## src/rtl/descriptor_prefetch_buffer_if.sv

```systemverilog
// Handshake bundle between the prefetch buffer, the descriptor allocator and the enqueue path.
// Latency: none, wires only.
// Backpressure: carries alloc valid/ack, desc valid/pop and free valid/ack pairs.
interface descriptor_prefetch_buffer_if #(
    parameter int DESCRIPTOR_MEM_ADDR_WIDTH = 10,
    parameter int DEPTH                     = 8
);
    localparam int LW = $clog2(DEPTH) + 1;

    // allocator offer side
    logic [DESCRIPTOR_MEM_ADDR_WIDTH-1:0] alloc_addr_i;
    logic                                 alloc_valid_i;
    logic                                 alloc_ack_o;
    // enqueue path side
    logic [DESCRIPTOR_MEM_ADDR_WIDTH-1:0] desc_addr_o;
    logic                                 desc_valid_o;
    logic                                 desc_pop_i;
    // flush / return side
    logic                                 flush_i;
    logic [DESCRIPTOR_MEM_ADDR_WIDTH-1:0] free_addr_o;
    logic                                 free_valid_o;
    logic                                 free_ack_i;
    logic                                 flush_done_o;
    logic [LW-1:0]                        level_o;

    // environment side: allocator plus enqueue logic
    modport master (
        output alloc_addr_i, alloc_valid_i, desc_pop_i, flush_i, free_ack_i,
        input  alloc_ack_o, desc_addr_o, desc_valid_o, free_addr_o, free_valid_o,
        input  flush_done_o, level_o
    );

    // prefetch buffer side
    modport slave (
        input  alloc_addr_i, alloc_valid_i, desc_pop_i, flush_i, free_ack_i,
        output alloc_ack_o, desc_addr_o, desc_valid_o, free_addr_o, free_valid_o,
        output flush_done_o, level_o
    );
endinterface

```

## src/rtl/descriptor_prefetch_buffer.sv

```systemverilog
// Show-ahead FIFO of free descriptor addresses prefetched from the allocator; returns leftovers on flush.
// Latency: accept->head visible 1 cycle, pop->next head 1 cycle, flush->first return 1 cycle.
// Backpressure: accepts at most every other cycle and only when not full; returns held until free_ack_i.
module descriptor_prefetch_buffer #(
    parameter int DESCRIPTOR_MEM_ADDR_WIDTH = 10,
    parameter int DEPTH                     = 8
) (
    input  logic                          clk_i,
    input  logic                          rst_n_i,
    descriptor_prefetch_buffer_if.slave   bus
);
    localparam int AW = $clog2(DEPTH);
    localparam int CW = $clog2(DEPTH) + 1;
    localparam logic [CW-1:0] FULL = CW'(DEPTH);

    typedef enum logic {FILL, DRAIN} state_t;

    state_t state, state_nxt;

    logic [DESCRIPTOR_MEM_ADDR_WIDTH-1:0] mem [DEPTH];
    logic [AW-1:0] rd_ptr, wr_ptr;
    logic [CW-1:0] count;
    // blocks a second accept of the allocator's registered valid, which falls one cycle after ack
    logic          holdoff;

    logic push, pop, empty;
    logic ack, desc_vld, free_vld, done;

    assign empty = (count == '0);

    // FSM next state and handshake decodes; outputs depend only on registers and alloc_valid_i
    always_comb begin
        state_nxt = state;
        ack       = 1'b0;
        desc_vld  = 1'b0;
        free_vld  = 1'b0;
        done      = 1'b0;
        push      = 1'b0;
        pop       = 1'b0;
        case (state)
            FILL: begin
                ack      = bus.alloc_valid_i & (count < FULL) & ~holdoff;
                push     = ack;
                desc_vld = ~empty;
                pop      = desc_vld & bus.desc_pop_i;
                if (bus.flush_i) state_nxt = DRAIN;
            end
            DRAIN: begin
                free_vld = ~empty;
                pop      = free_vld & bus.free_ack_i;
                if (empty) begin
                    done      = 1'b1;
                    state_nxt = FILL;
                end
            end
            default: state_nxt = FILL;
        endcase
    end

    // state register
    always_ff @(posedge clk_i or negedge rst_n_i) begin
        if (!rst_n_i) state <= FILL;
        else          state <= state_nxt;
    end

    // pointers, occupancy and accept holdoff
    always_ff @(posedge clk_i or negedge rst_n_i) begin
        if (!rst_n_i) begin
            rd_ptr  <= '0;
            wr_ptr  <= '0;
            count   <= '0;
            holdoff <= 1'b0;
        end else begin
            holdoff <= push;
            if (push) wr_ptr <= wr_ptr + 1'b1;
            if (pop)  rd_ptr <= rd_ptr + 1'b1;
            case ({push, pop})
                2'b10:   count <= count + 1'b1;
                2'b01:   count <= count - 1'b1;
                default: count <= count;
            endcase
        end
    end

    // address storage; contents are don't-care until written so it has no reset
    always_ff @(posedge clk_i) begin
        if (push) mem[wr_ptr] <= bus.alloc_addr_i;
    end

    // ack is also masked by reset so nothing is granted while the block is held in reset
    assign bus.alloc_ack_o  = ack & rst_n_i;
    assign bus.desc_valid_o = desc_vld;
    assign bus.desc_addr_o  = desc_vld ? mem[rd_ptr] : '0;
    assign bus.free_valid_o = free_vld;
    assign bus.free_addr_o  = free_vld ? mem[rd_ptr] : '0;
    assign bus.flush_done_o = done;
    assign bus.level_o      = count;
endmodule

```

## src/flat_wrapper.sv

```systemverilog
// flat-port wrapper written by rule: the top's interface ports become plain ports
module descriptor_prefetch_buffer_flat 
#(
    parameter int DESCRIPTOR_MEM_ADDR_WIDTH = 10,
    parameter int DEPTH                     = 8
)
  (clk_i, rst_n_i, bus_alloc_addr_i, bus_alloc_valid_i, bus_desc_pop_i, bus_flush_i, bus_free_ack_i, bus_alloc_ack_o, bus_desc_addr_o, bus_desc_valid_o, bus_free_addr_o, bus_free_valid_o, bus_flush_done_o, bus_level_o);
  descriptor_prefetch_buffer_if #(.DESCRIPTOR_MEM_ADDR_WIDTH(DESCRIPTOR_MEM_ADDR_WIDTH), .DEPTH(DEPTH)) bus_i ();
  input  logic clk_i;
  input  logic rst_n_i;
  input wire logic [$bits(bus_i.alloc_addr_i)-1:0] bus_alloc_addr_i;
  input wire logic [$bits(bus_i.alloc_valid_i)-1:0] bus_alloc_valid_i;
  input wire logic [$bits(bus_i.desc_pop_i)-1:0] bus_desc_pop_i;
  input wire logic [$bits(bus_i.flush_i)-1:0] bus_flush_i;
  input wire logic [$bits(bus_i.free_ack_i)-1:0] bus_free_ack_i;
  output wire logic [$bits(bus_i.alloc_ack_o)-1:0] bus_alloc_ack_o;
  output wire logic [$bits(bus_i.desc_addr_o)-1:0] bus_desc_addr_o;
  output wire logic [$bits(bus_i.desc_valid_o)-1:0] bus_desc_valid_o;
  output wire logic [$bits(bus_i.free_addr_o)-1:0] bus_free_addr_o;
  output wire logic [$bits(bus_i.free_valid_o)-1:0] bus_free_valid_o;
  output wire logic [$bits(bus_i.flush_done_o)-1:0] bus_flush_done_o;
  output wire logic [$bits(bus_i.level_o)-1:0] bus_level_o;
  assign bus_i.alloc_addr_i = bus_alloc_addr_i;
  assign bus_i.alloc_valid_i = bus_alloc_valid_i;
  assign bus_i.desc_pop_i = bus_desc_pop_i;
  assign bus_i.flush_i = bus_flush_i;
  assign bus_i.free_ack_i = bus_free_ack_i;
  assign bus_alloc_ack_o = bus_i.alloc_ack_o;
  assign bus_desc_addr_o = bus_i.desc_addr_o;
  assign bus_desc_valid_o = bus_i.desc_valid_o;
  assign bus_free_addr_o = bus_i.free_addr_o;
  assign bus_free_valid_o = bus_i.free_valid_o;
  assign bus_flush_done_o = bus_i.flush_done_o;
  assign bus_level_o = bus_i.level_o;
  descriptor_prefetch_buffer #(.DESCRIPTOR_MEM_ADDR_WIDTH(DESCRIPTOR_MEM_ADDR_WIDTH), .DEPTH(DEPTH)) u_core (.clk_i(clk_i), .rst_n_i(rst_n_i), .bus(bus_i));
endmodule
```

## config.mk

```make
export PLATFORM = ihp-sg13g2
export DESIGN_NAME = descriptor_prefetch_buffer_flat
export DESIGN_NICKNAME = d
export VERILOG_FILES = /design/src/rtl/descriptor_prefetch_buffer_if.sv /design/src/rtl/descriptor_prefetch_buffer.sv /design/src/flat_wrapper.sv
export SDC_FILE = /design/constraint.sdc
export NUM_CORES = 1
export LEC_CHECK = 0
export ABC_CLOCK_PERIOD_IN_PS = 1500
export BUFFER_PORTS_ARGS = -buffer_cell sg13g2_buf_4
export CELL_PAD_IN_SITES_DETAIL_PLACEMENT = 2
export CELL_PAD_IN_SITES_GLOBAL_PLACEMENT = 2
export CORE_AREA = 17 17 157 160
export CTS_CLUSTER_DIAMETER = 120
export DETAILED_ROUTE_END_ITERATION = 8
export DIE_AREA = 0 0 174 177
export GPL_TIMING_DRIVEN = 0
export HOLD_SLACK_MARGIN = 0.03
export PLACE_DENSITY_LB_ADDON = 0.08
export SLEW_MARGIN = 20
export SYNTH_ARGS = -nofsm -noshare
export SYNTH_HDL_FRONTEND = slang
export SYNTH_SLANG_ARGS = --single-unit
```

## constraint.sdc

```tcl
create_clock -name clk_i -period 1.5 [get_ports clk_i]
set_input_delay 0.3 -clock clk_i [delete_from_list [all_inputs] [get_ports clk_i]]
set_output_delay 0.3 -clock clk_i [all_outputs]
set_load 0.02 [all_outputs]
```

# ---- Word-level counts from Yosys, hierarchy flattened
# Memories as Yosys holds them, arrays and structs flattened.
# Cells that the tools add are included.
dict set report totals {
  reg_bits 12
  wordCells 37
  inputBits 16
  memories 1
  ram_bits 80
  output_inout_bits 28
}
# name words word_bits rd rd_clocked_by_memory_dff wr line_no
set memory_table {}
lappend memory_table {u_core.mem 8 10 1 0 1 descriptor_prefetch_buffer.sv:20} ;# logic [DESCRIPTOR_MEM_ADDR_WIDTH-1:0] mem [DEPTH];
dict set report classes {
  add_sub_neg 4
  n_lt_le_gt_ge 1
  muxes 14
  eq_ne 2
  n_reduce_logical 2
  bitwise_logic 8
}
# op n
set ops {}
lappend ops {{$mux 10} 2}
lappend ops {{$mux 1} 9}
lappend ops {{$pmux 4 s2} 1}
lappend ops {{$add 3x1->3 const B} 2}
lappend ops {{$and 1x1->1} 5}
lappend ops {{$add 4x1->4 const B} 1}
lappend ops {{$logic_not 4->1} 1}
lappend ops {{$lt 4x4->1 const B} 1}
lappend ops {{$pmux 1 s2} 2}
lappend ops {{$sub 4x1->4 const B} 1}
lappend ops {{$not 1->1} 3}
lappend ops {{$eq 2x1->1 const B} 1}
lappend ops {{$eq 2x2->1 const B} 1}
lappend ops {{$reduce_bool 2->1} 1}

# ---- Depth between registers and ports, before layout
# Gate-level depths: netlist of the first run.
dict set report depth {
  depth_word 6
  ltp_mapped 8
  ltp_nobuf 5
}

# ---- Worst setup path after synthesis of the first run
# No wires, ideal clock.
dict set report synth_path {
  kind {flip-flop to output port}
  from {register u_core.count[0], in the netlist u_core.bus.level_o[0]}
  to {output port bus_free_addr_o[0]}
  t_arrival_ns 0.949
  n_path_buf 1
  stages_incl_launch_ff 6
  required_time_ns 1.200
  path_slack_ns 0.251
  cell_sequence {dfrbpq_1 buf_2 nor4_2 nand2b_1 inv_1 and2_1}
}
dict set report synth_between {
  elab_chain_len 4
}
# item line_no
set synth_lines {}
lappend synth_lines {{start, declared} descriptor_prefetch_buffer.sv:22} ;# logic [CW-1:0] count;
lappend synth_lines {{start signal, assigned} descriptor_prefetch_buffer.sv:78} ;# 2'b10: count <= count + 1'b1;
lappend synth_lines {{start signal, assigned} descriptor_prefetch_buffer.sv:79} ;# 2'b01: count <= count - 1'b1;
lappend synth_lines {{start signal, assigned} descriptor_prefetch_buffer.sv:80} ;# default: count <= count;
lappend synth_lines {{$logic_not 4->1} descriptor_prefetch_buffer.sv:29} ;# assign empty = (count == '0);
lappend synth_lines {{$not 1->1} descriptor_prefetch_buffer.sv:49} ;# free_vld = ~empty;
lappend synth_lines {{$mux 1} descriptor_prefetch_buffer.sv:40} ;# case (state)
lappend synth_lines {{via bus_free_valid_o} flat_wrapper.sv:20} ;# output wire logic [$bits(bus_i.free_valid_o)-1:0] bus_free_valid_o;
lappend synth_lines {{$mux 10} descriptor_prefetch_buffer.sv:95} ;# assign bus.free_addr_o = free_vld ? mem[rd_ptr] : '0;
lappend synth_lines {{end, declared} flat_wrapper.sv:19} ;# output wire logic [$bits(bus_i.free_addr_o)-1:0] bus_free_addr_o;
# The timed path passes the listed nets, and every way through them passes these cells.

# ---- Final worst setup path of the first run
dict set report layout_path {
  from {register u_core.rd_ptr[1]}
  to {output port bus_desc_addr_o[8]}
}
dict set report layout_between {
  elab_chain_len 2
}
# item line_no
set layout_lines {}
lappend layout_lines {{start, declared} descriptor_prefetch_buffer.sv:21} ;# logic [AW-1:0] rd_ptr, wr_ptr;
lappend layout_lines {{start signal, assigned} descriptor_prefetch_buffer.sv:76} ;# if (pop) rd_ptr <= rd_ptr + 1'b1;
lappend layout_lines {{$mem_v2 8x10} n/a}
lappend layout_lines {{$mux 10} descriptor_prefetch_buffer.sv:93} ;# assign bus.desc_addr_o = desc_vld ? mem[rd_ptr] : '0;
lappend layout_lines {{end, declared} flat_wrapper.sv:17} ;# output wire logic [$bits(bus_i.desc_addr_o)-1:0] bus_desc_addr_o;
# Every way passes these cells.

==> results.json, run 1 <==
{
  "failed_checks": "max-fanout violations, negative setup slack",
  "timing.max_cap.violations": 0,
  "clock_skew_ns": 0.0113,
  "htreeDepth": 4,
  "port-buffer-count": 33,
  "lkg_pwr_nw": 633,
  "routabilityCongestion": 0.519,
  "synth_cells": 353,
  "timing.critical_path.arrival_ns": 1.34,
  "dr_wl_metal3_um": 7320,
  "fmax_mhz": 610,
  "max-slew-margin-rel_pct": 87.1,
  "final.min_clock_period_ns": 1.64,
  "number_of_max_slew_violations_in_the_final_report": 0,
  "fanout_violations": 1,
  "critical_path.slowest_cell": "sg13g2_mux4_1",
  "worstSetupPathType": "flop to output pin",
  "detailedRoute.firstPassIterationCount": 4,
  "post_synth_instance_area_um2": 8190,
  "num-fill-cells": 1097,
  "worstSetupEndpointType": "output pin",
  "start_kind": "flop",
  "cp_cell_sequence": "buf_8 > buf_16 > buf_16 > buf_16 > o21ai_1 > mux4_1 > nor2_2 > buf_8",
  "post-dp-hpwl_um": 11800,
  "path_common_cell": "sg13g2_buf_16",
  "global_route.usage.total_pct": 7.67,
  "clkSinkCount": 92,
  "clk_transition_reported_paths_ns": 0.03,
  "chipWidth_um": 174,
  "worst_slew_pin_slew_ns": 0.325,
  "initial_core_util_pct": 41.9,
  "tritoncts_clock_tree": "done",
  "routedWlPerCell_um": 32.5,
  "result_of_the_run": "complete, but fails checks",
  "globalRoute.totalOverflow": 0,
  "design.final.nets": 533,
  "antenna_violations_before_repair": 0,
  "yosysSeqAreaShare_pct": 55.0,
  "placedCellCount": 486,
  "number_of_standard_cells_in_the_layout_taps_in_and_fillers_out": 519,
  "routed-wl-metal4_um": 10,
  "worst_hold_slack_ns": 0.185,
  "clock-root-buffer": "sg13g2_buf_8",
  "wirelength_metal2_um": 9540,
  "antenna-diode-count": 0,
  "drtAntennaViolNets": 0,
  "power.ir.vdd_worst_uv": 10300,
  "timing_hold_violations_final": 0,
  "worstSkewPairLatency_ns": 0.30,
  "worst_slack_ns": -0.140,
  "routed_via_density": 5.71,
  "final_worst_path_cycle_share_pct": 109,
  "io-pin-count": 44,
  "drc": 0,
  "synth_area_per_cell_um2": 23.2,
  "share_of_cells_above_drive_strength_1_pct": 21.8,
  "fp.dieH_um": 177,
  "std_cell_rows": 37,
  "first_global_vias": 3325,
  "hold_buffers": 0,
  "crit_path_max_incr_delay_ns": 0.24,
  "n_tap_cell": 0,
  "detailed_route_via_count": 2961,
  "wirelength_um": 16900,
  "yosys_warnings": 1,
  "finalSetupViolCount": 20,
  "netlist-cell-type-count": 29,
  "fp.dieArea_um2": 30800,
  "timing.critical_path.fanout_max": 8,
  "critPathRequiredTime_ns": 1.20,
  "syn_to_final_growth_pct": 30.8,
  "hold_class": "input port to flop",
  "cts-buffers-inserted": 17,
  "yosys_register_bits": 92,
  "rsz0062_at_grt": "yes",
  "design.core.area_um2": 19500,
  "powerDensity_nw_per_um2": 1110,
  "clk_path_buf_depth": 2,
  "pin_count_of_the_biggest_net_entering_global_routing": 17,
  "grt_first_pass_wirelength_um": 25600,
  "detail_route.iter0.violations": 109
}
[synth_stat cells (all sizes together)]
library cell | n | share of area (%)
a21oi | 2 | 0.22
and2 | 14 | 1.6
buf | 36 | 4.1
dfrbpq | 92 | 55
inv | 7 | 0.55
mux2 | 107 | 24
mux4 | 10 | 4.7
nand2 | 7 | 0.66
nand2b | 18 | 2.0
nand3 | 3 | 0.33
nand3b | 1 | 0.16
nand4 | 6 | 0.80
nor2 | 13 | 1.2
nor2b | 2 | 0.31
nor4 | 4 | 0.66
o21ai | 18 | 2.0
or2 | 2 | 0.22
or4 | 1 | 0.18
tiehi | 1 | 0.089
xnor2 | 8 | 1.4
xor2 | 1 | 0.18
[power breakdown]
group          switching (mW)  internal [mW]
Sequential              0.391           4.83
Clock                   0.762           1.60
Combinational            1.79           2.55
[worst max-delay path: cells and delay by family, from the launching register on]
kind                   cells  cell delay, ns
and+or+nand+nor            1            0.07
muxes                      1            0.24
DFF                        1            0.21
buffers and inverters      5            0.39
AOI/OAI and AO/OA          1            0.13
[registers in the layout (all words and copies together) (netlist names)]
name	flops
u_core.bus.level_o	4
u_core.holdoff	1
u_core.mem	80
u_core.rd_ptr	3
u_core.state	1
u_core.wr_ptr	3
[cells by family after synthesis]
kind of cell,count (synthesis),synth area share (%)
AOI/OAI and AO/OA,20,2.22
xor gates and xnor gates,9,1.60
buffers and inverters,43,4.65
DFF,92,55.0
muxes,117,28.4
other,1,0.0886
and+or+nand+nor,71,8.06
[layout by cell type, fill, tap and decap left out]
cell	instances
sg13g2_or2_1	1
sg13g2_nand2b_2	1
sg13g2_or4_1	1
sg13g2_dfrbpq_2	7
sg13g2_inv_4	3
sg13g2_nand2_1	6
sg13g2_o21ai_1	18
sg13g2_dfrbpq_1	85
sg13g2_buf_4	33
sg13g2_xor2_1	1
sg13g2_nand3_1	3
sg13g2_buf_2	15
sg13g2_buf_16	20
sg13g2_and2_2	2
sg13g2_a21oi_1	2
sg13g2_and2_1	12
sg13g2_xnor2_1	8
sg13g2_inv_1	8
sg13g2_nand3b_1	1
sg13g2_mux4_1	10
sg13g2_nor2_1	5
sg13g2_nor2b_2	2
sg13g2_nand2_2	1
sg13g2_nand2b_1	17
sg13g2_or2_2	1
sg13g2_nand4_1	6
sg13g2_nor4_2	1
sg13g2_tiehi	80
sg13g2_nor4_1	3
sg13g2_buf_1	32
sg13g2_nor2_2	8
sg13g2_buf_8	19
sg13g2_mux2_1	107
[cell type report]
type | count | area (um^2) | share of cell area, %
tie | 80 | 581 | 5.42
multi-input combinational | 217 | 3330 | 31.1
timing repair buffer | 70 | 1060 | 9.88
clock inverter | 4 | 21.8 | 0.203
inverter | 7 | 54.4 | 0.508
sequential | 92 | 4520 | 42.2
clock buffer | 17 | 749 | 7.00
buffer | 32 | 396 | 3.69
[path summary, 6_finish.rpt]
path,from,endpoint,slack (ns),cells after the start
worst max-delay path,u_core.rd_ptr[1]$_DFFE_PN0P_,bus_desc_addr_o[8],-0.14,8
worst min-delay path,bus_flush_i,u_core.state$_DFF_PN0_,0.19,3
worst max register to register,u_core.state$_DFF_PN0_,u_core.mem[6][7]$_DFFE_PP_,0.14,10
worst min register to register,u_core.mem[2][9]$_DFFE_PP_,u_core.mem[2][9]$_DFFE_PP_,0.31,1
max in group asynchronous,rst_n_i,u_core.rd_ptr[2]$_DFFE_PN0P_,1.04,2
min in group asynchronous,rst_n_i,u_core.bus.level_o[1]$_DFFE_PN0P_,0.35,2
[metrics by stage]
stage / power, mW / setup slack [ns] / utilization [%] / area (um^2) / TNS [ns]
after floorplan: 7.58 / 0.251 / - / 8760 / 0
after global placement: 8.68 / -0.0235 / 47.3 / 9240 / -0.0440
after detailed placement: 8.86 / -0.401 / 48.1 / 9390 / -12.15
after CTS: 11.8 / -0.142 / 54.0 / 10500 / -2.32
after global routing: 12.5 / -0.224 / 54.8 / 10700 / -4.05
final: 11.9 / -0.140 / 54.8 / 10700 / -1.93
[layer usage]
metal	vias up	part of all wire [%]	global-route usage, %
Metal4	0	0.059	0
Metal3	10	43	11.9
Metal1	1565	-	-
Metal5	-	0	0
Metal2	1386	57	19.8
[repair_timing]
action	CTS	global route
setup endpoints to repair	47	43
gates resized for setup	58	24
setup buffers	10	6
hold endpoints to repair	0	0
pin swaps	9	8
No activity file was read; power rests on OpenSTA's default activity.
==> inputs of run 2 (changes only) <==
--- a/config.mk
+++ b/config.mk
@@ -5,14 +5,15 @@
 export SDC_FILE = /design/constraint.sdc
 export NUM_CORES = 1
 export LEC_CHECK = 0
+export ABC_AREA = 1
 export ABC_CLOCK_PERIOD_IN_PS = 1500
 export BUFFER_PORTS_ARGS = -buffer_cell sg13g2_buf_4
 export CELL_PAD_IN_SITES_DETAIL_PLACEMENT = 2
 export CELL_PAD_IN_SITES_GLOBAL_PLACEMENT = 2
-export CORE_AREA = 17 17 157 160
+export CORE_AREA = 17 17 162 165
 export CTS_CLUSTER_DIAMETER = 120
 export DETAILED_ROUTE_END_ITERATION = 8
-export DIE_AREA = 0 0 174 177
+export DIE_AREA = 0 0 179 182
 export GPL_TIMING_DRIVEN = 0
 export HOLD_SLACK_MARGIN = 0.03
 export PLACE_DENSITY_LB_ADDON = 0.08
==> run 2 against run 1 <==
Effect of this change:
- the flow still finishes with violations (max-fanout violations, negative setup slack)
- synthesized area is 2.4% lower
- wire length grew 48%
- critical path depth grew 3
- via count increased by 44%
- clock-buffer cell count is the same
- non-clock buffer count up 39
- clock skew down 0.0032 ns
- critical path type unchanged
==> results.json, run 2 <==
{
  "fp.dieArea_um2": 32600,
  "globalRoute.totalOverflow": 0,
  "grt.metal2_usage_pct": 24.5,
  "dpl-instance-area_um2": 9400,
  "mostFrequentLayoutCell": "sg13g2_nand2_1",
  "worstSetupPathType": "flop to output pin",
  "lkg_pwr_nw": 668,
  "finalSetupViolCount": 20,
  "largest_register_ff_count": 80,
  "hold_class": "input port to flop",
  "antenna_violations_before_repair": 0,
  "tritoncts_clock_tree": "done",
  "syn_to_final_growth_pct": 41.2,
  "worstSkewPairLatency_ns": 0.30,
  "worstSetupEndpointType": "output pin",
  "result_of_the_run": "complete, but fails checks",
  "first_global_vias": 4542,
  "share_of_cells_above_drive_strength_1_pct": 22.8,
  "globalRoutemetal3Util_pct": 15.0,
  "clock-root-buffer": "sg13g2_buf_8",
  "chipWidth_um": 179,
  "detailedRoute.firstPassIterationCount": 4,
  "globalRoutemetal4Util_pct": 0.0943,
  "timing.critical_path.arrival_ns": 1.50,
  "timing.max_cap.violations": 0,
  "critPathRequiredTime_ns": 1.20,
  "global_route.usage.total_pct": 9.68,
  "power.ir.vdd_worst_uv": 18200,
  "clk_transition_reported_paths_ns": 0.03,
  "post_synth_main_area_contributors": "sg13g2_dfrbpq_1 (56%), sg13g2_o21ai_1 (9.9%), sg13g2_nand2_1 (9.8%)",
  "htreeDepth": 4,
  "worstReg2RegStart": "u_core.rd_ptr[1]$_DFFE_PN0P_",
  "n_tap_cell": 0,
  "timing.critical_path.fanout_max": 8,
  "timing.hold.worst_endpoint": "u_core.state$_DFF_PN0_",
  "routabilityCongestion": 0.453,
  "fanout_violations": 1,
  "failed_checks": "max-fanout violations, negative setup slack",
  "yosysSeqAreaShare_pct": 56.4,
  "post_synth_instance_area_um2": 7990,
  "post-dp-hpwl_um": 15600,
  "max-slew-margin-rel_pct": 88.5,
  "synthTopCellsByCount": "sg13g2_nand2_1 (108), sg13g2_dfrbpq_1 (92), sg13g2_o21ai_1 (87)",
  "rsz0062_at_grt": "yes",
  "clock_skew_ns": 0.00813,
  "wirelength_um": 25000,
  "number_of_max_slew_violations_in_the_final_report": 0,
  "hold_depth": 2,
  "initial_core_util_pct": 38.5,
  "reg2reg_depth": 15,
  "clk_path_buf_depth": 2,
  "grt_first_pass_wirelength_um": 34600,
  "detailed_route_via_count": 4265,
  "reg2reg_to": "u_core.rd_ptr[2]$_DFFE_PN0P_",
  "ys.flop_type": "sg13g2_dfrbpq_1",
  "fmax_mhz": 555,
  "num-fill-cells": 1276,
  "routedWlPerCell_um": 35.1,
  "cts-buffers-inserted": 17,
  "timing.hold.worst.start": "bus_flush_i",
  "placedCellCount": 653,
  "power.total_mw": 13.2,
  "powerDensity_nw_per_um2": 1170,
  "most-common-layout-cells": "sg13g2_nand2_1 (101), sg13g2_dfrbpq_1 (88), sg13g2_o21ai_1 (87)",
  "yosys_warnings": 1,
  "fp.dieH_um": 182,
  "timing_hold_violations_final": 0,
  "clkSinkCount": 92,
  "number_of_standard_cells_in_the_layout_taps_in_and_fillers_out": 714,
  "final.min_clock_period_ns": 1.80,
  "yosysTopAreaCell": "sg13g2_dfrbpq_1",
  "io-pin-count": 44,
  "design_area_um2": 11300,
  "synth_most_common_cell": "sg13g2_nand2_1",
  "design.final.nets": 728,
  "drc": 0,
  "finalCoreUtilization_pct": 54.4,
  "antenna-diode-count": 0,
  "routed_via_density": 5.97,
  "std_cell_rows": 38,
  "synth_largest_type_area_fraction_pct": 56.4,
  "yosys_register_bits": 92,
  "netlist-cell-type-count": 24,
  "worst_slack_ns": -0.303,
  "pin_count_of_the_biggest_net_entering_global_routing": 17,
  "synth_cells": 502,
  "largest_register": "u_core.mem",
  "synth_area_per_cell_um2": 15.9,
  "final_worst_path_cycle_share_pct": 120,
  "gr-max-usage-layer": "Metal2",
  "port-buffer-count": 43,
  "worst_hold_slack_ns": 0.214,
  "detail_route.iter0.violations": 272,
  "r2r_slack_ns": 0.08,
  "worst_slew_pin_slew_ns": 0.288,
  "drtAntennaViolNets": 0,
  "design.core.area_um2": 20800,
  "start_kind": "flop"
}
## run 2: cell types whose count changed after synthesis, moves of 6 or more
cell,delta
sg13g2_nand2b_1,+10
sg13g2_nand4_1,-6
sg13g2_inv_1,+26
sg13g2_and2_1,-8
sg13g2_a21oi_1,+14
sg13g2_nand2_1,+102
sg13g2_mux4_1,-10
sg13g2_nand2_2,+10
sg13g2_o21ai_1,+69
sg13g2_a22oi_1,+9
sg13g2_mux2_1,-105
sg13g2_nor2_1,+12
sg13g2_nand3_1,+31
## run 2: area by class of cell
cell class              count  area, um^2  area share [%]
plain buffers              28         343            3.04
clock buffers              17         749            6.64
clock inverters             4        21.8           0.193
inverters                  31         196            1.74
multi-input cells         349        3190            28.3
flip-flops and latches     92        4510            40.0
tie cells                  80         581            5.14
repair buffers            113        1690            15.0
## run 2: how the worst max path moves through the flow
| stage | depth (start not counted) | from | end | slack [ns] |
|---|---|---|---|---|
| 4_1_cts | 9 | u_core.rd_ptr[0]$_DFFE_PN0P_ | bus_desc_addr_o[8] | -0.20 |
| 3_3_place_gp | 7 | u_core.rd_ptr[1]$_DFFE_PN0P_ | bus_free_addr_o[9] | -0.12 |
| 6_report | 11 | u_core.rd_ptr[1]$_DFFE_PN0P_ | bus_desc_addr_o[8] | -0.30 |
| 3_5_place_dp | 10 | u_core.rd_ptr[1]$_DFFE_PN0P_ | bus_free_addr_o[4] | -0.38 |
| 2_1_floorplan | 6 | u_core.bus.level_o[0]$_DFFE_PN0P_ | bus_free_addr_o[1] | 0.17 |
| 5_1_grt | 10 | u_core.rd_ptr[1]$_DFFE_PN0P_ | bus_desc_addr_o[7] | -0.40 |
## run 2: repair_timing
item	4_1_cts	5_1_grt
endpoints found under the setup margin	21	49
setup buffers	30	19
gates resized for setup	74	55
hold buffers	0	0
pin swaps	18	24
## run 2: through the flow
step / worst slack [ns] / TNS, ns
after global placement: -0.118 / -0.826
after global routing: -0.397 / -6.69
after floorplan: 0.165 / 0
after CTS: -0.198 / -3.23
final: -0.303 / -4.57
after detailed placement: -0.375 / -4.59
## run 2: cells by family after synthesis
kind of cell              synth area share, %
AOI/OAI and AO/OA                        14.2
xor gates and xnor gates                 1.63
buffers and inverters                    4.97
DFF                                      56.4
muxes                                   0.454
other                                  0.0908
and+or+nand+nor                          22.3
## run 2: worst max-delay path, stage by stage (launching register included)
cell             delay [ns]
sg13g2_dfrbpq_2        0.20
sg13g2_buf_8           0.09
sg13g2_inv_8           0.03
sg13g2_buf_8           0.07
sg13g2_buf_16          0.07
sg13g2_buf_16          0.07
sg13g2_buf_16          0.07
sg13g2_o21ai_1         0.05
sg13g2_o21ai_1         0.19
sg13g2_o21ai_1         0.15
sg13g2_nor2_1          0.10
sg13g2_buf_4           0.13
## run 2: layer usage
layer   vias up  wire (um)  share of wire [%]
Metal1     2068          -                  -
Metal2     2066      13600                 54
Metal3      127      10200                 41
Metal4        4       1270                5.1
Metal5        -         11              0.044
## run 2: power breakdown
part           total (mW)  internal (mW)  switching (mW)
Combinational        5.34           2.59            2.75
Sequential           5.46           4.98           0.486
Clock                2.40           1.60           0.798
Total                13.2           9.17            4.03
==> inputs of run 3 (changes only) <==
--- a/config.mk
+++ b/config.mk
@@ -10,10 +10,10 @@
 export BUFFER_PORTS_ARGS = -buffer_cell sg13g2_buf_4
 export CELL_PAD_IN_SITES_DETAIL_PLACEMENT = 2
 export CELL_PAD_IN_SITES_GLOBAL_PLACEMENT = 2
-export CORE_AREA = 17 17 162 165
+export CORE_AREA = 17 17 170 173
 export CTS_CLUSTER_DIAMETER = 120
 export DETAILED_ROUTE_END_ITERATION = 8
-export DIE_AREA = 0 0 179 182
+export DIE_AREA = 0 0 187 190
 export GPL_TIMING_DRIVEN = 0
 export HOLD_SLACK_MARGIN = 0.03
 export PLACE_DENSITY_LB_ADDON = 0.08
==> run 3 against run 2 <==
Effect of this change:
- the flow still finishes with violations (max-fanout violations, negative setup slack)
- global-route usage fell by 1.4 points
- sequential power barely moved
- combinational power fell by 10%
- register-to-register slack improved by 0.08 ns
- first-iteration DRC count fell by 34%
- core utilization fell by 6.8 points
- clock power barely moved
- critical path depth fell by 1
- clock skew fell by 0.0043 ns
- design area fell by 2.7%
- wire length fell by 15%
- highest routed layer is now Metal4
==> results.json, run 3 (synthesized netlist as in run 2, its figures left out) <==
{
  "fp.dieArea_um2": 35500,
  "pwr-share-seq_pct": 43.2,
  "p_sw_mw": 3.64,
  "power.total_mw": 12.6,
  "syn_to_final_growth_pct": 37.4,
  "worstSkewPairLatency_ns": 0.30,
  "timing.critical_path.arrival_ns": 1.39,
  "design.core.area_um2": 23100,
  "tritoncts_clock_tree": "done",
  "routed_via_density": 5.62,
  "num-fill-cells": 1466,
  "hold_depth": 2,
  "timing.max_cap.violations": 0,
  "grt_first_pass_wirelength_um": 31700,
  "critical_path.slowest_cell": "sg13g2_dfrbpq_2",
  "reg2reg_to": "u_core.mem[1][3]$_DFFE_PP_",
  "n_tap_cell": 0,
  "dpl-instance-area_um2": 9400,
  "drc": 0,
  "placement.setup.worst_slack_ns": -0.435,
  "design.final.nets": 700,
  "finalSetupViolCount": 20,
  "drtAntennaViolNets": 0,
  "critPathBufInv": 6,
  "chipWidth_um": 187,
  "clock_skew_ns": 0.00386,
  "routabilityCongestion": 0.455,
  "worst_slew_pin_slew_ns": 0.275,
  "powerDensity_nw_per_um2": 1150,
  "r2r_slack_ns": 0.16,
  "failed_checks": "max-fanout violations, negative setup slack",
  "most-common-layout-cells": "sg13g2_nand2_1 (102), sg13g2_dfrbpq_1 (90), sg13g2_o21ai_1 (87)",
  "antenna-diode-count": 0,
  "max-slew-margin-rel_pct": 89.0,
  "final.min_clock_period_ns": 1.69,
  "timing.hold.worst_endpoint": "u_core.state$_DFF_PN0_",
  "number_of_max_slew_violations_in_the_final_report": 0,
  "power_report.internal_total_mw": 8.95,
  "setup_tns_ns": -3.06,
  "switching_share_pct": 28.9,
  "global_route.usage.total_pct": 8.24,
  "htreeDepth": 4,
  "clk_transition_reported_paths_ns": 0.03,
  "worst_slack_ns": -0.193,
  "timing.critical_path.fanout_max": 7,
  "io-pin-count": 44,
  "cpLargestDelayFamily": "buffers and inverters",
  "post-dp-hpwl_um": 16000,
  "pin_count_of_the_biggest_net_entering_global_routing": 17,
  "dr_wl_metal3_um": 9670,
  "design_area_um2": 11000,
  "wirelength_metal2_um": 11500,
  "result_of_the_run": "complete, but fails checks",
  "share_of_cells_above_drive_strength_1_pct": 21.0,
  "detailed_route_via_count": 3855,
  "cp_cell_sequence": "inv_4 > buf_16 > buf_16 > buf_16 > buf_16 > a21oi_2 > o21ai_1 > a22oi_1 > and2_1 > buf_8",
  "routed-wl-metal4_um": 237,
  "critPathRequiredTime_ns": 1.20,
  "rsz0062_at_grt": "yes",
  "start_kind": "flop",
  "path_common_cell": "sg13g2_buf_16",
  "antenna_violations_before_repair": 0,
  "relative_contribution_of_combinational_cells_to_total_power_pct": 38.0,
  "mostFrequentLayoutCell": "sg13g2_nand2_1",
  "crit_path_max_incr_delay_ns": 0.25,
  "fmax_mhz": 591,
  "reg2reg_depth": 8,
  "largest_register_ff_count": 80,
  "worstSetupPathType": "flop to output pin",
  "initial_core_util_pct": 34.6,
  "timing.hold.worst.start": "bus_flush_i",
  "p_clk_share_pct": 18.9,
  "fanout_violations": 1,
  "detailedRoute.firstPassIterationCount": 4,
  "port-buffer-count": 43,
  "largest_register": "u_core.mem",
  "lkg_pwr_nw": 825,
  "final-seq-area_um2": 4510,
  "clk_path_buf_depth": 2,
  "worst_hold_slack_ns": 0.198,
  "power.ir.vdd_worst_uv": 16200,
  "cts-buffers-inserted": 17,
  "final_worst_path_cycle_share_pct": 113,
  "hold_class": "input port to flop",
  "globalRoute.totalOverflow": 0,
  "routedWlPerCell_um": 31.2,
  "first_global_vias": 4328,
  "wirelength_um": 21400,
  "area_of_the_multi_input_gates_um2": 3180,
  "clock-root-buffer": "sg13g2_buf_8",
  "worstReg2RegStart": "u_core.bus.level_o[3]$_DFFE_PN0P_",
  "detail_route.iter0.violations": 180,
  "worstSetupEndpointType": "output pin",
  "fp.dieH_um": 190,
  "timing_hold_violations_final": 0,
  "clkSinkCount": 92,
  "std_cell_rows": 40,
  "hold_buffers": 0
}
[run 3: cell types whose count changed in the layout (fill, tap and decap cells not counted), sizes merged]
cell / change
buf: -28
[run 3: worst max path at each step]
stage	start	endpoint	slack, ns	cells past startpoint
6_report	u_core.rd_ptr[0]$_DFFE_PN0P_	bus_free_addr_o[0]	-0.19	10
5_1_grt	u_core.rd_ptr[0]$_DFFE_PN0P_	bus_free_addr_o[6]	-0.31	10
4_1_cts	u_core.rd_ptr[0]$_DFFE_PN0P_	bus_desc_addr_o[4]	-0.24	10
3_5_place_dp	u_core.rd_ptr[1]$_DFFE_PN0P_	bus_desc_addr_o[2]	-0.43	10
3_3_place_gp	u_core.rd_ptr[1]$_DFFE_PN0P_	bus_desc_addr_o[4]	-0.14	8
2_1_floorplan	u_core.bus.level_o[0]$_DFFE_PN0P_	bus_free_addr_o[1]	0.17	6
[run 3: final cells by class]
type	count	area share, %
repair buffers	86	12.9
flip-flops and latches	92	41.1
clock buffers	17	6.82
plain buffers	27	3.04
clock inverters	4	0.198
inverters	31	1.73
multi-input cells	349	29.0
tie cells	80	5.28
[run 3: through the flow]
stage / instances / util, %
after floorplan: 581 / -
after global placement: 624 / 39.8
after detailed placement: 653 / 40.7
after CTS: 684 / 46.3
after global routing: 686 / 47.6
final: 686 / 47.6
[run 3: timing repair]
| item | in CTS | in global routing |
|---|---|---|
| setup buffers | 11 | 3 |
| gates resized for setup | 73 | 37 |
| setup endpoints to repair | 21 | 24 |
| pin swaps | 20 | 20 |
[run 3: power groups by stage]
| stage | Clock, mW | Sequential, mW | Combinational [mW] |
|---|---|---|---|
| CTS | 2.42 | 5.41 | 4.40 |
| global route | 2.51 | 5.52 | 5.22 |
| finish | 2.38 | 5.43 | 4.78 |
| detailed placement | 0 | 5.40 | 3.64 |
| global placement | 0 | 5.37 | 3.42 |
| floorplan | 0 | 5.30 | 2.19 |
[run 3: layer usage]
| layer | track usage [%] | vias up | share of wire, % |
|---|---|---|---|
| Metal5 | 0 | - | 0 |
| Metal4 | 0.0738 | 0 | 1.1 |
| Metal3 | 13.9 | 40 | 45 |
| Metal2 | 19.4 | 1800 | 54 |
| Metal1 | - | 2015 | - |
